`config.mk`:
```
export PLATFORM = ihp-sg13g2
export DESIGN_NAME = fifo_async_read_ptr_ctrl
export DESIGN_NICKNAME = d
export VERILOG_FILES = /design/src/rtl/fifo_async_read_ptr_ctrl.sv
export SDC_FILE = /design/constraint.sdc
export NUM_CORES = 1
export LEC_CHECK = 0
export CAP_MARGIN = 20
export CORE_AREA = 18 18 81 84
export CTS_BUF_LIST = sg13g2_buf_8
export DETAILED_ROUTE_END_ITERATION = 10
export DIE_AREA = 0 0 99 102
export DONT_BUFFER_PORTS = 1
export GPL_ROUTABILITY_DRIVEN = 1
export PLACE_DENSITY = 0.75
export SKIP_CTS_REPAIR_TIMING = 1
export SLEW_MARGIN = 40
export SYNTH_ARGS = -nofsm -noshare
export SYNTH_HDL_FRONTEND = slang
export SYNTH_SLANG_ARGS = --single-unit
```
`constraint.sdc`:
```
create_clock -name RCLK -period 1.93 [get_ports RCLK]
set_clock_uncertainty 0.15 [all_clocks]
set_input_delay 0.4825 -clock RCLK [delete_from_list [all_inputs] [get_ports RCLK]]
set_output_delay 0.4825 -clock RCLK [all_outputs]
set_load 0.05 [all_outputs]
```
`src/rtl/fifo_async_read_ptr_ctrl.sv`:
```
// Read-domain pointer and flag controller for an asynchronous FIFO.
// Runs on RCLK. It owns the binary and Gray read pointers and drives the RAM
// read address. The write-side Gray pointer is brought in through a 2-FF
// synchronizer. EMPTY, ALMOST_EMPTY, LEVEL, RD_VALID and a sticky UNDERFLOW
// flag are all registered.
//
// Read handshake: R_EN is a request. It is accepted (rd_ok) only while the
// registered EMPTY is low. An accepted read advances the pointer on that edge,
// and RD_VALID is high in the following cycle, when the registered RAM output
// holds the word addressed by RADDR during the accept cycle. A request made
// while EMPTY is high is not accepted. It sets UNDERFLOW and does not move the
// pointers.
module fifo_async_read_ptr_ctrl #(
    parameter int PTR_WIDTH = 4,
    parameter int AE_THRESH = 1
) (
    input  logic                 RCLK,
    input  logic                 NRST,
    input  logic                 R_EN,
    input  logic                 CLR_ERR,
    input  logic [PTR_WIDTH-1:0] WPTR_G,
    output logic [PTR_WIDTH-2:0] RADDR,
    output logic [PTR_WIDTH-1:0] RPTR_B,
    output logic [PTR_WIDTH-1:0] RPTR_G,
    output logic                 EMPTY,
    output logic                 ALMOST_EMPTY,
    output logic [PTR_WIDTH-1:0] LEVEL,
    output logic                 RD_VALID,
    output logic                 UNDERFLOW
);

    // Threshold in pointer arithmetic width. The legal range (0..depth-1)
    // always fits.
    localparam logic [PTR_WIDTH-1:0] AE_TH = PTR_WIDTH'(AE_THRESH);

    // Gray to binary. Each binary bit is the XOR of all Gray bits at or above
    // it.
    function automatic logic [PTR_WIDTH-1:0] gray2bin(input logic [PTR_WIDTH-1:0] g);
        logic [PTR_WIDTH-1:0] b;
        b[PTR_WIDTH-1] = g[PTR_WIDTH-1];
        for (int i = PTR_WIDTH - 2; i >= 0; i--) begin
            b[i] = b[i+1] ^ g[i];
        end
        return b;
    endfunction

    // Synchronizer stages. Only the second stage is ever used.
    logic [PTR_WIDTH-1:0] wsync1_q;
    logic [PTR_WIDTH-1:0] wsync2_q;

    // Pointer and flag state.
    logic [PTR_WIDTH-1:0] rptr_b_q,    rptr_b_d;
    logic [PTR_WIDTH-1:0] rptr_g_q,    rptr_g_d;
    logic                 empty_q,     empty_d;
    logic                 aempty_q,    aempty_d;
    logic [PTR_WIDTH-1:0] level_q,     level_d;
    logic                 rd_valid_q,  rd_valid_d;
    logic                 underflow_q, underflow_d;

    logic                 rd_ok;
    logic [PTR_WIDTH-1:0] wptr_b_sync;

    // Bring the write pointer into RCLK. Gray coding limits any sampling
    // ambiguity to one step.
    always_ff @(posedge RCLK or negedge NRST) begin
        if (!NRST) begin
            wsync1_q <= '0;
            wsync2_q <= '0;
        end else begin
            wsync1_q <= WPTR_G;
            wsync2_q <= wsync1_q;
        end
    end

    // Next-state logic. A read is accepted only against the registered EMPTY.
    // Flags use the post-increment pointer, so an accepted read is reflected
    // at the same edge.
    always_comb begin
        wptr_b_sync = gray2bin(wsync2_q);
        rd_ok       = R_EN & ~empty_q;

        rptr_b_d    = rptr_b_q + PTR_WIDTH'(rd_ok);
        rptr_g_d    = (rptr_b_d >> 1) ^ rptr_b_d;

        // Gray comparison over the full width, wrap bit included.
        empty_d     = (rptr_g_d == wsync2_q);
        level_d     = wptr_b_sync - rptr_b_d;
        aempty_d    = (level_d <= AE_TH);

        rd_valid_d  = rd_ok;

        // A new underflow in the same cycle takes priority over CLR_ERR.
        if (R_EN && empty_q) begin
            underflow_d = 1'b1;
        end else if (CLR_ERR) begin
            underflow_d = 1'b0;
        end else begin
            underflow_d = underflow_q;
        end
    end

    // Register the pointers and flags. Reset leaves the FIFO logically empty.
    always_ff @(posedge RCLK or negedge NRST) begin
        if (!NRST) begin
            rptr_b_q    <= '0;
            rptr_g_q    <= '0;
            empty_q     <= 1'b1;
            aempty_q    <= 1'b1;
            level_q     <= '0;
            rd_valid_q  <= 1'b0;
            underflow_q <= 1'b0;
        end else begin
            rptr_b_q    <= rptr_b_d;
            rptr_g_q    <= rptr_g_d;
            empty_q     <= empty_d;
            aempty_q    <= aempty_d;
            level_q     <= level_d;
            rd_valid_q  <= rd_valid_d;
            underflow_q <= underflow_d;
        end
    end

    // Outputs come straight from registers. The RAM address drops the wrap bit.
    always_comb begin
        RADDR        = rptr_b_q[PTR_WIDTH-2:0];
        RPTR_B       = rptr_b_q;
        RPTR_G       = rptr_g_q;
        EMPTY        = empty_q;
        ALMOST_EMPTY = aempty_q;
        LEVEL        = level_q;
        RD_VALID     = rd_valid_q;
        UNDERFLOW    = underflow_q;
    end

endmodule

```
Yosys cells after proc, flatten, opt, wreduce, memory -nomap -nowiden
Cells that the tools add are included.
{ "op_classes": {"n_addsub": 2, "magnitude_cmp": 1, "n_eq_ne": 1, "n_mux": 2, "bitwise": 6, "reduce_logical": 2} }
{ "ops": {"columns": ["cell", "n"], "rows": [
  ["4-bit by 1-bit adder with 4-bit output", 1],
  ["4-bit == test", 1],
  ["4-bit by 1-bit <= comparator with 1-bit output, second input constant", 1],
  ["4-bit subtractor", 1],
  ["3-bit by 4-bit bitwise XOR with 4-bit output", 1],
  ["1-bit bitwise XOR", 3],
  ["1-bit two-way mux", 2],
  ["2-bit nonzero test", 1],
  ["1-bit AND", 1],
  ["1-bit logical AND", 1],
  ["1-bit inverter", 1]
]} }
{ "totals": {"reg_bits": 24, "input_bits": 8, "output_inout_bits": 19} }

Logic depth before layout (Yosys ltp)
Gate-level depths: netlist of the first run.
{ "depth": {"word_depth": 5, "depth_mapped": 8} }

Worst setup path after synthesis of the first run
No wires, ideal clock.
{ "synth_path": {"kind": "in2reg", "startpoint": "input port R_EN", "endpoint": "register level_q[2] (netlist: LEVEL[2])", "setup_ps": 132, "arrival_ps": 1391, "slack_ps": 258, "stages": 5, "path_buffers": 0, "cell_sequence": "nand3_1 -> xnor2_1 -> mux2_1 -> a221oi_1 -> xnor2_1"} }
{ "synth_between": {"elab_chain_len": 3} }
{ "synth_lines": {"columns": ["element", "line", "source"], "rows": [
  ["start, declared", "19", "input logic R_EN,"],
  ["1-bit AND", "80", "rd_ok = R_EN & ~empty_q;"],
  ["4-bit by 1-bit adder with 4-bit output", "82", "rptr_b_d = rptr_b_q + PTR_WIDTH'(rd_ok);"],
  ["via rptr_b_d[1]", "52", "logic [PTR_WIDTH-1:0] rptr_b_q, rptr_b_d;"],
  ["4-bit subtractor", "87", "level_d = wptr_b_sync - rptr_b_d;"],
  ["via level_d[2]", "56", "logic [PTR_WIDTH-1:0] level_q, level_d;"],
  ["end signal, assigned", "117", "level_q <= level_d;"],
  ["end, declared", "56", null]
]} }
The timed path passes the listed nets, and every way through them passes these cells.
A chain may end at the register's enable or synchronous reset.

Worst setup path in the final report of the first run
{ "layout_path": {"startpoint": "input port R_EN", "endpoint": "register empty_q (netlist: EMPTY)"} }
{ "layout_between": {"elab_chain_len": 4} }
{ "layout_lines": {"columns": ["element", "line", "source"], "rows": [
  ["1-bit AND", "80", null],
  ["4-bit by 1-bit adder with 4-bit output", "82", null],
  ["3-bit by 4-bit bitwise XOR with 4-bit output", "83", "rptr_g_d = (rptr_b_d >> 1) ^ rptr_b_d;"],
  ["4-bit == test", "86", "empty_d = (rptr_g_d == wsync2_q);"],
  ["end signal, assigned", "115", "empty_q <= empty_d;"],
  ["end, declared", "54", "logic empty_q, empty_d;"]
]} }
No other way between the ends.

==> tab_implementation.tex, run 1 <==
\begin{tabular}{lr}
\hline
Metric & Value \\
\hline
\multicolumn{2}{l}{\textbf{Clock tree}} \\
CTS sink count & 23 \\
Longest Clk Path Bufs & 2 \\
Clock edge transition at the registers on the reported setup and hold paths & 30 ps \\
Clock latency on the worst-skew pair & 140 ps \\
CTS tree & done \\
Total CTS buffers & 5 \\
Clock root buffer master & buf\_8 \\
Number of H-tree branching levels & 2 \\
\multicolumn{2}{l}{\textbf{GRT}} \\
Fraction of Metal2 tracks used by global routing & 0.105 \\
GRT Max-Usage Layer & Metal2 \\
Grt total ovfl & 0 \\
Overall fraction of global-route tracks in use & 0.0410 \\
Initial antenna violation count & 0 \\
Metal3 Use GR & 0.0628 \\
Pin count of the biggest net entering global routing & 24 \\
First-pass GRT wire length & 4.41 mm \\
Vias in the first global route & 690 \\
GRT Metal4 Usage & 0 \\
\multicolumn{2}{l}{\textbf{STA}} \\
Max-fanout violation count & 0 \\
Maximum achievable frequency & about 610 MHz \\
Final critical-path share of the clock period & 0.854 \\
Tightest slew margin relative to the limit & 0.810 \\
Slew at the pin closest to its max-slew limit & 476 ps \\
Number of setup violations in the final report & 0 \\
Final critical-path setup slack & 283 ps \\
Final Critical Period & 1650 ps \\
Unrepaired setup endpoints after global routing & false \\
Fin Setup TNS & 0 ps \\
Number of hold-slack violations in the final timing report & 0 \\
Max-slew violation total from the final report & 0 \\
\multicolumn{2}{l}{\textbf{Layout}} \\
Share of final-layout standard cells stronger than drive strength 1 & 0.0841 \\
Layout overhead on the synthesized area & 6.37\% \\
Final \#Nets & 116 \\
Count of placed standard cells in the final layout, fillers left out & 107 \\
Antenna diodes & 0 \\
Most frequent standard cell in the layout excluding fill and tap cells & dfrbpq\_1 \\
Commonest cells after routing, fill and taps aside & 23 x dfrbpq\_1, 13 x xnor2\_1, 9 x inv\_1 \\
Post-layout utilization of the core & 0.514 \\
Total of fill cells in the finished design & roughly 220 \\
\multicolumn{2}{l}{\textbf{Setup path}} \\
CP Cell Sequence & and4\_2 > xnor2\_1 > and3\_1 > o21ai\_1 > a221oi\_1 > o21ai\_1 \\
Worst EP required & 1790 ps \\
Number of buffers and inverters on the critical path & 0 \\
Cell mode on critical path & o21ai\_1 \\
Critical path class & in2reg \\
Maximum cell stage delay along the critical path & $\sim$300 ps \\
Library cell contributing the largest single delay on the critical path & xnor2\_1 \\
Critical path startpoint category & input pin \\
CP delay by family, top & simple AND/OR/NAND/NOR gates \\
Biggest fanout along the worst timing path & 7 \\
Nature of the critical path endpoint & flop \\
Crit path arrival time & 1510 ps \\
\multicolumn{2}{l}{\textbf{Route}} \\
Number of violations reported at the end of detailed-routing iteration 0 & a little under 70 \\
Vias per inst & about 6.6 \\
Drc violations & 0 \\
Drt first pass iters & 4 \\
Total detailed-routing wirelength & 2.63 mm \\
WL per Instance & between 20 and 25 um \\
Antenna viol nets, final & 0 \\
Vias & 702 \\
\multicolumn{2}{l}{\textbf{Floorplan}} \\
Tap cell count & 0 \\
Number of rows in the core area & 17 \\
Die Span Y & 102 um \\
Initial cell density of the core & 0.483 \\
Placeable core area & 0.00401 mm2 \\
Die Area & 0.0101 mm2 \\
\# IOs & 27 \\
Horizontal die dimension & 99 um \\
\multicolumn{2}{l}{\textbf{Placement}} \\
Worst setup slack before clock tree synthesis & 148 ps \\
Count of placed standard cells including taps & 101 \\
Final HPWL from detailed placement & 1.98 mm \\
Number of input and output port buffers inserted & 0 \\
Weighted congestion at the end of routability-driven global placement & roughly 0.46 \\
\multicolumn{2}{l}{\textbf{Outcome}} \\
Run status & finished, final reports clean \\
\multicolumn{2}{l}{\textbf{Power and ir drop}} \\
Peak supply drop & roughly 6700 uV \\
Power per Cell Area & $\sim$950 mW/mm2 \\
Leakage & 135 nW \\
\multicolumn{2}{l}{\textbf{Yosys}} \\
Portion of the post-synthesis area used by sequential elements & 0.582 \\
Distinct cell type count of the synthesized netlist & 24 \\
Most used DFF post-synth & dfrbpq\_1 \\
Post-Synthesis Cells & 100 \\
Synthesized net count & $\sim$110 \\
Avg Cell Area, Syn & 19.4 um2 \\
Count of state elements after synthesis & 23 \\
Mapped cell area & approximately 0.0019 mm2 \\
Synthesis Warnings & 1 \\
\multicolumn{2}{l}{\textbf{Run}} \\
Count of max-cap constraint violations & 0 \\
\multicolumn{2}{l}{\textbf{Min path}} \\
Path type of the worst min-delay path & reg2reg \\
\hline
\end{tabular}
-- path summary, 6_finish.rpt --
kind                                       startpoint               endpoint  slack (ps)  cells after the start
worst max-delay path                             R_EN        EMPTY$_DFF_PN1_         280                      6
worst max register to register    RPTR_B[0]$_DFF_PN0_        EMPTY$_DFF_PN1_         340                      6
max in group asynchronous                        NRST    RPTR_G[0]$_DFF_PN0_        1310                      0
worst min register to register  wsync1_q[2]$_DFF_PN0_  wsync2_q[2]$_DFF_PN0_          40                      0
min in group asynchronous                        NRST  wsync1_q[0]$_DFF_PN0_         290                      0
worst min-delay path            wsync1_q[2]$_DFF_PN0_  wsync2_q[2]$_DFF_PN0_          40                      0
-- through the flow --
step / hold WS, ps / area [um2] / total power (W)
final: 41.1 / 2060 / 0.00195
after global routing: 44.8 / 2060 / 0.00207
after CTS: 41.5 / 2060 / 0.00197
after detailed placement: 34.2 / 1940 / 0.00167
after global placement: 33.9 / 1940 / 0.00166
after floorplan: 33.6 / 1940 / 0.00157
-- worst register-to-register path, stage delays in order, from the launching register on --
cell and delay (ps):
dfrbpq_1 250, and4_2 230, xnor2_1 300, and3_1 210, o21ai_1 90, a221oi_1 180, o21ai_1 60
-- power by group --
group          total (W)  switching (W)  internal, W
Sequential       0.00104       0.000187     0.000848
Combinational   0.000621       0.000403     0.000218
Clock           0.000297       0.000104     0.000192
-- synth_stat cells, types with 3 or more instances --
cell | count | share of area
a21oi_1 | 6 | 0.028
buf_1 | 4 | 0.015
nor3_1 | 3 | 0.014
a221oi_1 | 3 | 0.022
nor2_1 | 8 | 0.030
xnor2_1 | 13 | 0.097
xor2_1 | 3 | 0.022
o21ai_1 | 6 | 0.028
nand2_1 | 3 | 0.011
inv_1 | 8 | 0.022
dfrbpq_1 | 23 | 0.58
a21o_1 | 3 | 0.020
-- registers in the layout, summed over array words and instances (netlist names), 3 cells and up --
register and count:
LEVEL 4, wsync2_q 4, RPTR_G 3, RPTR_B 4, wsync1_q 4
-- cell families (layout without fill, tap and decap cells) --
kind of cell | Yosys count | count (layout) | synth area share
DFF | 23 | 23 | 0.582
and+or+nand+nor | 23 | 23 | 0.106
AOI/OAI and AO/OA | 20 | 20 | 0.110
xor gates and xnor gates | 16 | 16 | 0.120
buffers and inverters | 15 | 22 | 0.0534
muxes | 3 | 3 | 0.0291
-- layout make-up --
type | instances | area (um2) | share of cell area
inverters | 9 | 50.8 | 0.0247
multi-input cells | 62 | 706 | 0.343
flip-flops and latches | 23 | 1130 | 0.547
clock buffers | 5 | 118 | 0.0573
clock inverters | 1 | 5.44 | 0.00264
repair buffers | 7 | 52.6 | 0.0256
-- layer usage --
metal / up-vias / wire length, um
Metal5: - / 0
Metal4: 0 / 126
Metal3: 25 / 1110
Metal2: 309 / 1400
Metal1: 368 / -
No activity file was read; power rests on OpenSTA's default activity.
==> run 2: changes to the inputs <==
HOLD_SLACK_MARGIN = 0.08   (was default)
==> tab_implementation.tex, run 2 (synthesized netlist as in run 1, its figures left out) <==
\begin{tabular}{lr}
\hline
Metric & Value \\
\hline
\multicolumn{2}{l}{\textbf{Outcome}} \\
Run status & finished, final reports clean \\
\multicolumn{2}{l}{\textbf{Route}} \\
Drt first pass iters & 4 \\
WL per Instance & 24.2 um \\
Antenna viol nets, final & 0 \\
Drc violations & 0 \\
Total detailed-routing wirelength & 2.66 mm \\
Vias & just over 700 \\
Number of violations reported at the end of detailed-routing iteration 0 & 49 \\
Vias per inst & 6.45 \\
\multicolumn{2}{l}{\textbf{Layout}} \\
Layout overhead on the synthesized area & 8.90\% \\
Storage element area & 0.00113 mm2 \\
Total of fill cells in the finished design & 213 \\
Final \#Nets & approximately 120 \\
Post-layout utilization of the core & 0.526 \\
Combined area of the multi-input logic cells & 706 um2 \\
Most frequent standard cell in the layout excluding fill and tap cells & dfrbpq\_1 \\
Count of placed standard cells in the final layout, fillers left out & 110 \\
Share of final-layout standard cells stronger than drive strength 1 & 0.0818 \\
Antenna diodes & 0 \\
Commonest cells after routing, fill and taps aside & 23 x dfrbpq\_1, 13 x xnor2\_1, 9 x inv\_1 \\
\multicolumn{2}{l}{\textbf{STA}} \\
Fin Setup TNS & 0 ps \\
Tightest slew margin relative to the limit & 0.810 \\
Max-fanout violation count & 0 \\
Number of setup violations in the final report & 0 \\
Maximum achievable frequency & a little over 600 MHz \\
Final critical-path share of the clock period & 0.854 \\
Max-slew violation total from the final report & 0 \\
Number of hold-slack violations in the final timing report & 0 \\
Slew at the pin closest to its max-slew limit & $\sim$480 ps \\
Tightest hold margin & 41.1 ps \\
Final Critical Period & 1650 ps \\
Unrepaired setup endpoints after global routing & false \\
\multicolumn{2}{l}{\textbf{GRT}} \\
Pin count of the biggest net entering global routing & 24 \\
First-pass GRT wire length & around 4.4 mm \\
Initial antenna violation count & 0 \\
Grt total ovfl & 0 \\
GRT Metal4 Usage & 0 \\
Overall fraction of global-route tracks in use & 0.0410 \\
Fraction of Metal2 tracks used by global routing & 0.105 \\
Metal3 Use GR & 0.0628 \\
GRT Max-Usage Layer & Metal2 \\
Vias in the first global route & 690 \\
\multicolumn{2}{l}{\textbf{Power and ir drop}} \\
Comb power frac & 0.319 \\
Power per Cell Area & 928 mW/mm2 \\
Net Sw Frac & 0.355 \\
Final Total Pwr & 0.00196 W \\
Leakage & 133 nW \\
Design internal power & between 0.001 and 0.0015 W \\
Net Sw Power & 0.000695 W \\
Peak supply drop & 6660 uV \\
Clock Power Share & 0.152 \\
Sequential fraction of design power & 0.529 \\
\multicolumn{2}{l}{\textbf{Min path}} \\
Path type of the worst min-delay path & reg2reg \\
WHS Path Cells & 0 \\
\multicolumn{2}{l}{\textbf{Setup path}} \\
Biggest fanout along the worst timing path & 7 \\
Nature of the critical path endpoint & flop \\
Cell depth of the worst flop-to-flop path & 6 \\
Critical path class & in2reg \\
Reg2reg setup slack & between 300 and 400 ps \\
Critical path startpoint category & input pin \\
Crit path arrival time & 1510 ps \\
Worst EP required & 1790 ps \\
\multicolumn{2}{l}{\textbf{Floorplan}} \\
Number of rows in the core area & 17 \\
Tap cell count & 0 \\
Horizontal die dimension & 99 um \\
Die Area & 0.0101 mm2 \\
Placeable core area & 0.00401 mm2 \\
\# IOs & 27 \\
Initial cell density of the core & 0.483 \\
Die Span Y & 102 um \\
\multicolumn{2}{l}{\textbf{Run}} \\
Count of max-cap constraint violations & 0 \\
\multicolumn{2}{l}{\textbf{Clock tree}} \\
Total CTS buffers & 5 \\
Longest Clk Path Bufs & 2 \\
Clock latency on the worst-skew pair & 140 ps \\
CTS tree & done \\
Clock edge transition at the registers on the reported setup and hold paths & 30 ps \\
Number of H-tree branching levels & 2 \\
CTS sink count & 23 \\
Clock root buffer master & buf\_8 \\
\multicolumn{2}{l}{\textbf{Placement}} \\
Final HPWL from detailed placement & 1.98 mm \\
Weighted congestion at the end of routability-driven global placement & 0.464 \\
Count of placed standard cells including taps & between 100 and 150 \\
Number of input and output port buffers inserted & 0 \\
\hline
\end{tabular}
==> run 2: cell types whose count changed in the layout (fill, tap and decap cells not counted), sizes merged <==
cell / delta
dlygate4sd3: +3
==> run 2: final cells by class <==
type / instances / share of cell area
repair buffers: 10 / 0.0482
clock inverters: 1 / 0.00258
flip-flops and latches: 23 / 0.534
inverters: 9 / 0.0241
multi-input cells: 62 / 0.335
clock buffers: 5 / 0.0559
==> run 2: through the flow <==
step / setup slack (ps) / area, um2
3_3_place_gp: 177 / 1940
6_report: 282 / 2110
4_1_cts: 287 / 2060
5_1_grt: 171 / 2110
2_1_floorplan: 258 / 1940
3_5_place_dp: 148 / 1940
==> run 2: power groups by stage <==
stage                     logic, W  registers (W)  clock network (W)
after global placement    0.000613        0.00104                  0
after detailed placement  0.000623        0.00104                  0
after global routing      0.000694        0.00105           0.000329
final                     0.000625        0.00104           0.000297
after floorplan           0.000469        0.00110                  0
after CTS                 0.000626        0.00104           0.000306
==> run 2: final timing paths <==
| kind | from | end |
|---|---|---|
| hold / removal | wsync1_q[2]$_DFF_PN0_ | wsync2_q[2]$_DFF_PN0_ |
| hold reg to reg | wsync1_q[2]$_DFF_PN0_ | wsync2_q[2]$_DFF_PN0_ |
| setup / recovery | R_EN | EMPTY$_DFF_PN1_ |
| max in group asynchronous | NRST | RPTR_G[0]$_DFF_PN0_ |
| min in group asynchronous | NRST | wsync1_q[0]$_DFF_PN0_ |
| setup reg to reg | RPTR_B[0]$_DFF_PN0_ | EMPTY$_DFF_PN1_ |
==> run 2: worst max-delay path, cell delays in order <==
cell,delay (ps)
and4_2,200
xnor2_1,300
and3_1,210
o21ai_1,90
a221oi_1,180
o21ai_1,60
==> run 2: metal layers <==
| metal | vias up | wire length, um |
|---|---|---|
| Metal1 | 374 | - |
| Metal4 | 0 | 126 |
| Metal2 | 311 | 1420 |
| Metal3 | 25 | 1110 |
| Metal5 | - | 0 |
==> run 3: changes to the inputs <==
ABC_AREA = 1   (was default)
PLACE_DENSITY = 0.69   (was 0.75)
==> tab_implementation.tex, run 3 <==
\begin{tabular}{lr}
\hline
Metric & Value \\
\hline
\multicolumn{2}{l}{\textbf{Min path}} \\
Path type of the worst min-delay path & reg2reg \\
WHS Path Cells & 2 \\
Hold Path Sink & RD\_VALID\$\_DFF\_PN0\_ \\
Source of the worst hold timing path & EMPTY\$\_DFF\_PN1\_ \\
\multicolumn{2}{l}{\textbf{Setup path}} \\
Number of buffers and inverters on the critical path & 1 \\
Cell mode on critical path & nand2\_2 \\
Critical path class & in2reg \\
Critical path startpoint category & input pin \\
CP delay by family, top & simple AND/OR/NAND/NOR gates \\
Library cell contributing the largest single delay on the critical path & nand3\_1 \\
Maximum cell stage delay along the critical path & 130 ps \\
Nature of the critical path endpoint & flop \\
Crit path arrival time & roughly 1400 ps \\
Beginning of the worst register-to-register path & EMPTY\$\_DFF\_PN1\_ \\
Reg-to-Reg End & EMPTY\$\_DFF\_PN1\_ \\
Biggest fanout along the worst timing path & 6 \\
Reg2reg setup slack & 570 ps \\
Cell depth of the worst flop-to-flop path & 10 \\
CP Cell Sequence & nand2\_2 > inv\_4 > nand3\_1 > nand2\_2 > xnor2\_1 > nand2\_1 > nand2\_2 > xor2\_1 > nor2\_2 > nand3\_1 \\
Worst EP required & 1800 ps \\
\multicolumn{2}{l}{\textbf{Layout}} \\
Combined area of the multi-input logic cells & between 400 and 500 um2 \\
Most frequent standard cell in the layout excluding fill and tap cells & dfrbpq\_1 \\
Layout overhead on the synthesized area & 11.0\% \\
Total of fill cells in the finished design & 224 \\
Final \#Nets & approximately 110 \\
Antenna diodes & 0 \\
Storage element area & 0.00113 mm2 \\
Share of final-layout standard cells stronger than drive strength 1 & 0.184 \\
Commonest cells after routing, fill and taps aside & 23 x dfrbpq\_1, 13 x inv\_1, 12 x nand2\_1 \\
Post-layout utilization of the core & 0.476 \\
\multicolumn{2}{l}{\textbf{Route}} \\
Drc violations & 0 \\
Drt first pass iters & 3 \\
Total detailed-routing wirelength & 2.21 mm \\
Vias per inst & 5.26 \\
Antenna viol nets, final & 0 \\
Vias & 515 \\
Number of violations reported at the end of detailed-routing iteration 0 & 22 \\
WL per Instance & 22.6 um \\
\multicolumn{2}{l}{\textbf{GRT}} \\
First-pass GRT wire length & 3.47 mm \\
GRT Max-Usage Layer & Metal2 \\
GRT Metal4 Usage & 0 \\
Metal3 Use GR & 0.0550 \\
Pin count of the biggest net entering global routing & 24 \\
Fraction of Metal2 tracks used by global routing & 0.0837 \\
Grt total ovfl & 0 \\
Initial antenna violation count & 0 \\
Vias in the first global route & roughly 550 \\
Overall fraction of global-route tracks in use & 0.0340 \\
\multicolumn{2}{l}{\textbf{Run}} \\
Count of max-cap constraint violations & 0 \\
\multicolumn{2}{l}{\textbf{Yosys}} \\
Cell types with the highest counts after synthesis & 23 x dfrbpq\_1, 12 x inv\_1, 12 x nand2\_1 \\
Share of the synthesized area in compound gates (AO/OA/AOI/OAI) & 0.0158 \\
Count of state elements after synthesis & 23 \\
Post-Synthesis Cells & 88 \\
Largest family of logic cells by synthesized area & simple AND/OR/NAND/NOR gates \\
Post-synth top area share & 0.655 \\
Avg Cell Area, Syn & approximately 20 um2 \\
Distinct cell type count of the synthesized netlist & 16 \\
Synthesized-area fraction occupied by xor and xnor cells & 0.0844 \\
Most used DFF post-synth & dfrbpq\_1 \\
Most instantiated library cell after synthesis & dfrbpq\_1 \\
Synthesis Warnings & 1 \\
Dominant cell type by area after synthesis & dfrbpq\_1 \\
Simple-gate area share of the yosys netlist & 0.179 \\
Mapped cell area & roughly 0.0017 mm2 \\
Synthesized net count & between 90 and 100 \\
Portion of netlist area occupied by mux cells & 0 \\
Portion of the post-synthesis area used by sequential elements & 0.655 \\
Dominant cells by area after synthesis & dfrbpq\_1 66\%, nand2\_2 5.7\%, nand2\_1 5.1\% \\
\multicolumn{2}{l}{\textbf{Floorplan}} \\
Die Area & 0.0101 mm2 \\
\# IOs & 27 \\
Initial cell density of the core & 0.429 \\
Die Span Y & 102 um \\
Placeable core area & 0.00401 mm2 \\
Number of rows in the core area & 17 \\
Tap cell count & 0 \\
Horizontal die dimension & between 90 and 100 um \\
\multicolumn{2}{l}{\textbf{STA}} \\
Max-slew violation total from the final report & 0 \\
Unrepaired setup endpoints after global routing & false \\
Fin Setup TNS & 0 ps \\
Max-fanout violation count & 0 \\
Final critical-path share of the clock period & 0.774 \\
Final Critical Period & roughly 1500 ps \\
Number of hold-slack violations in the final timing report & 0 \\
Maximum achievable frequency & 670 MHz \\
Tightest slew margin relative to the limit & 0.820 \\
Slew at the pin closest to its max-slew limit & roughly 450 ps \\
Number of setup violations in the final report & 0 \\
Tightest hold margin & 148 ps \\
\multicolumn{2}{l}{\textbf{Clock tree}} \\
Clock root buffer master & buf\_8 \\
Longest Clk Path Bufs & 2 \\
Clock latency on the worst-skew pair & $\sim$140 ps \\
CTS tree & done \\
Clock edge transition at the registers on the reported setup and hold paths & 30 ps \\
Number of H-tree branching levels & 2 \\
CTS sink count & 23 \\
Total CTS buffers & 5 \\
\multicolumn{2}{l}{\textbf{Placement}} \\
Number of input and output port buffers inserted & 0 \\
Final HPWL from detailed placement & 1.68 mm \\
Weighted congestion at the end of routability-driven global placement & between 0.4 and 0.5 \\
\multicolumn{2}{l}{\textbf{Power and ir drop}} \\
Leakage & 145 nW \\
Peak supply drop & 4430 uV \\
Power per Cell Area & 951 mW/mm2 \\
\multicolumn{2}{l}{\textbf{Outcome}} \\
Run status & finished, final reports clean \\
\hline
\end{tabular}
==> run 3: cell families (layout without fill, tap and decap cells) <==
kind of cell | after synthesis | in the layout
and+or+nand+nor | 34 | 34
DFF | 23 | 23
buffers and inverters | 18 | 28
AOI/OAI and AO/OA | 3 | 3
xor gates and xnor gates | 10 | 10
==> run 3: cell type report <==
type	count	share of cell area
multi-input cells	47	0.252
inverters	14	0.0437
flip-flops and latches	23	0.590
clock buffers	5	0.0618
repair buffers	8	0.0494
clock inverters	1	0.00285
==> run 3: worst max-delay path by stage <==
stage          from         endpoint  cells past startpoint
4_1_cts        R_EN  EMPTY$_DFF_PN1_                     10
2_1_floorplan  R_EN  EMPTY$_DFF_PN1_                      9
3_3_place_gp   R_EN  EMPTY$_DFF_PN1_                     10
3_5_place_dp   R_EN  EMPTY$_DFF_PN1_                     10
5_1_grt        R_EN  EMPTY$_DFF_PN1_                      9
6_report       R_EN  EMPTY$_DFF_PN1_                     10
==> run 3: where the power goes <==
group          internal (W)  switching, W  total [W]
clock network      0.000192      0.000113   0.000306
registers          0.000837      0.000173    0.00101
logic              0.000151      0.000348   0.000499
==> run 3: worst min-delay path, delay by kind of cell, from the launching register on <==
family | cells | cell delay, ps
flip-flops | 1 | 180
AND/OR/NAND/NOR | 1 | 60
buffers and inverters | 1 | 30
==> run 3: stage by stage <==
step	power (W)	instances	area, um2	setup slack [ps]
after global placement	0.00151	88	1720	313
after CTS	0.00183	94	1840	429
after global routing	0.00190	98	1910	285
final	0.00181	98	1910	437
after detailed placement	0.00152	88	1720	285
after floorplan	0.00144	88	1720	383
==> run 3: routing by layer <==
metal	wire, um	part of all wire
Metal5	0	0
Metal4	9	0.0041
Metal3	1000	0.45
Metal2	1200	0.54
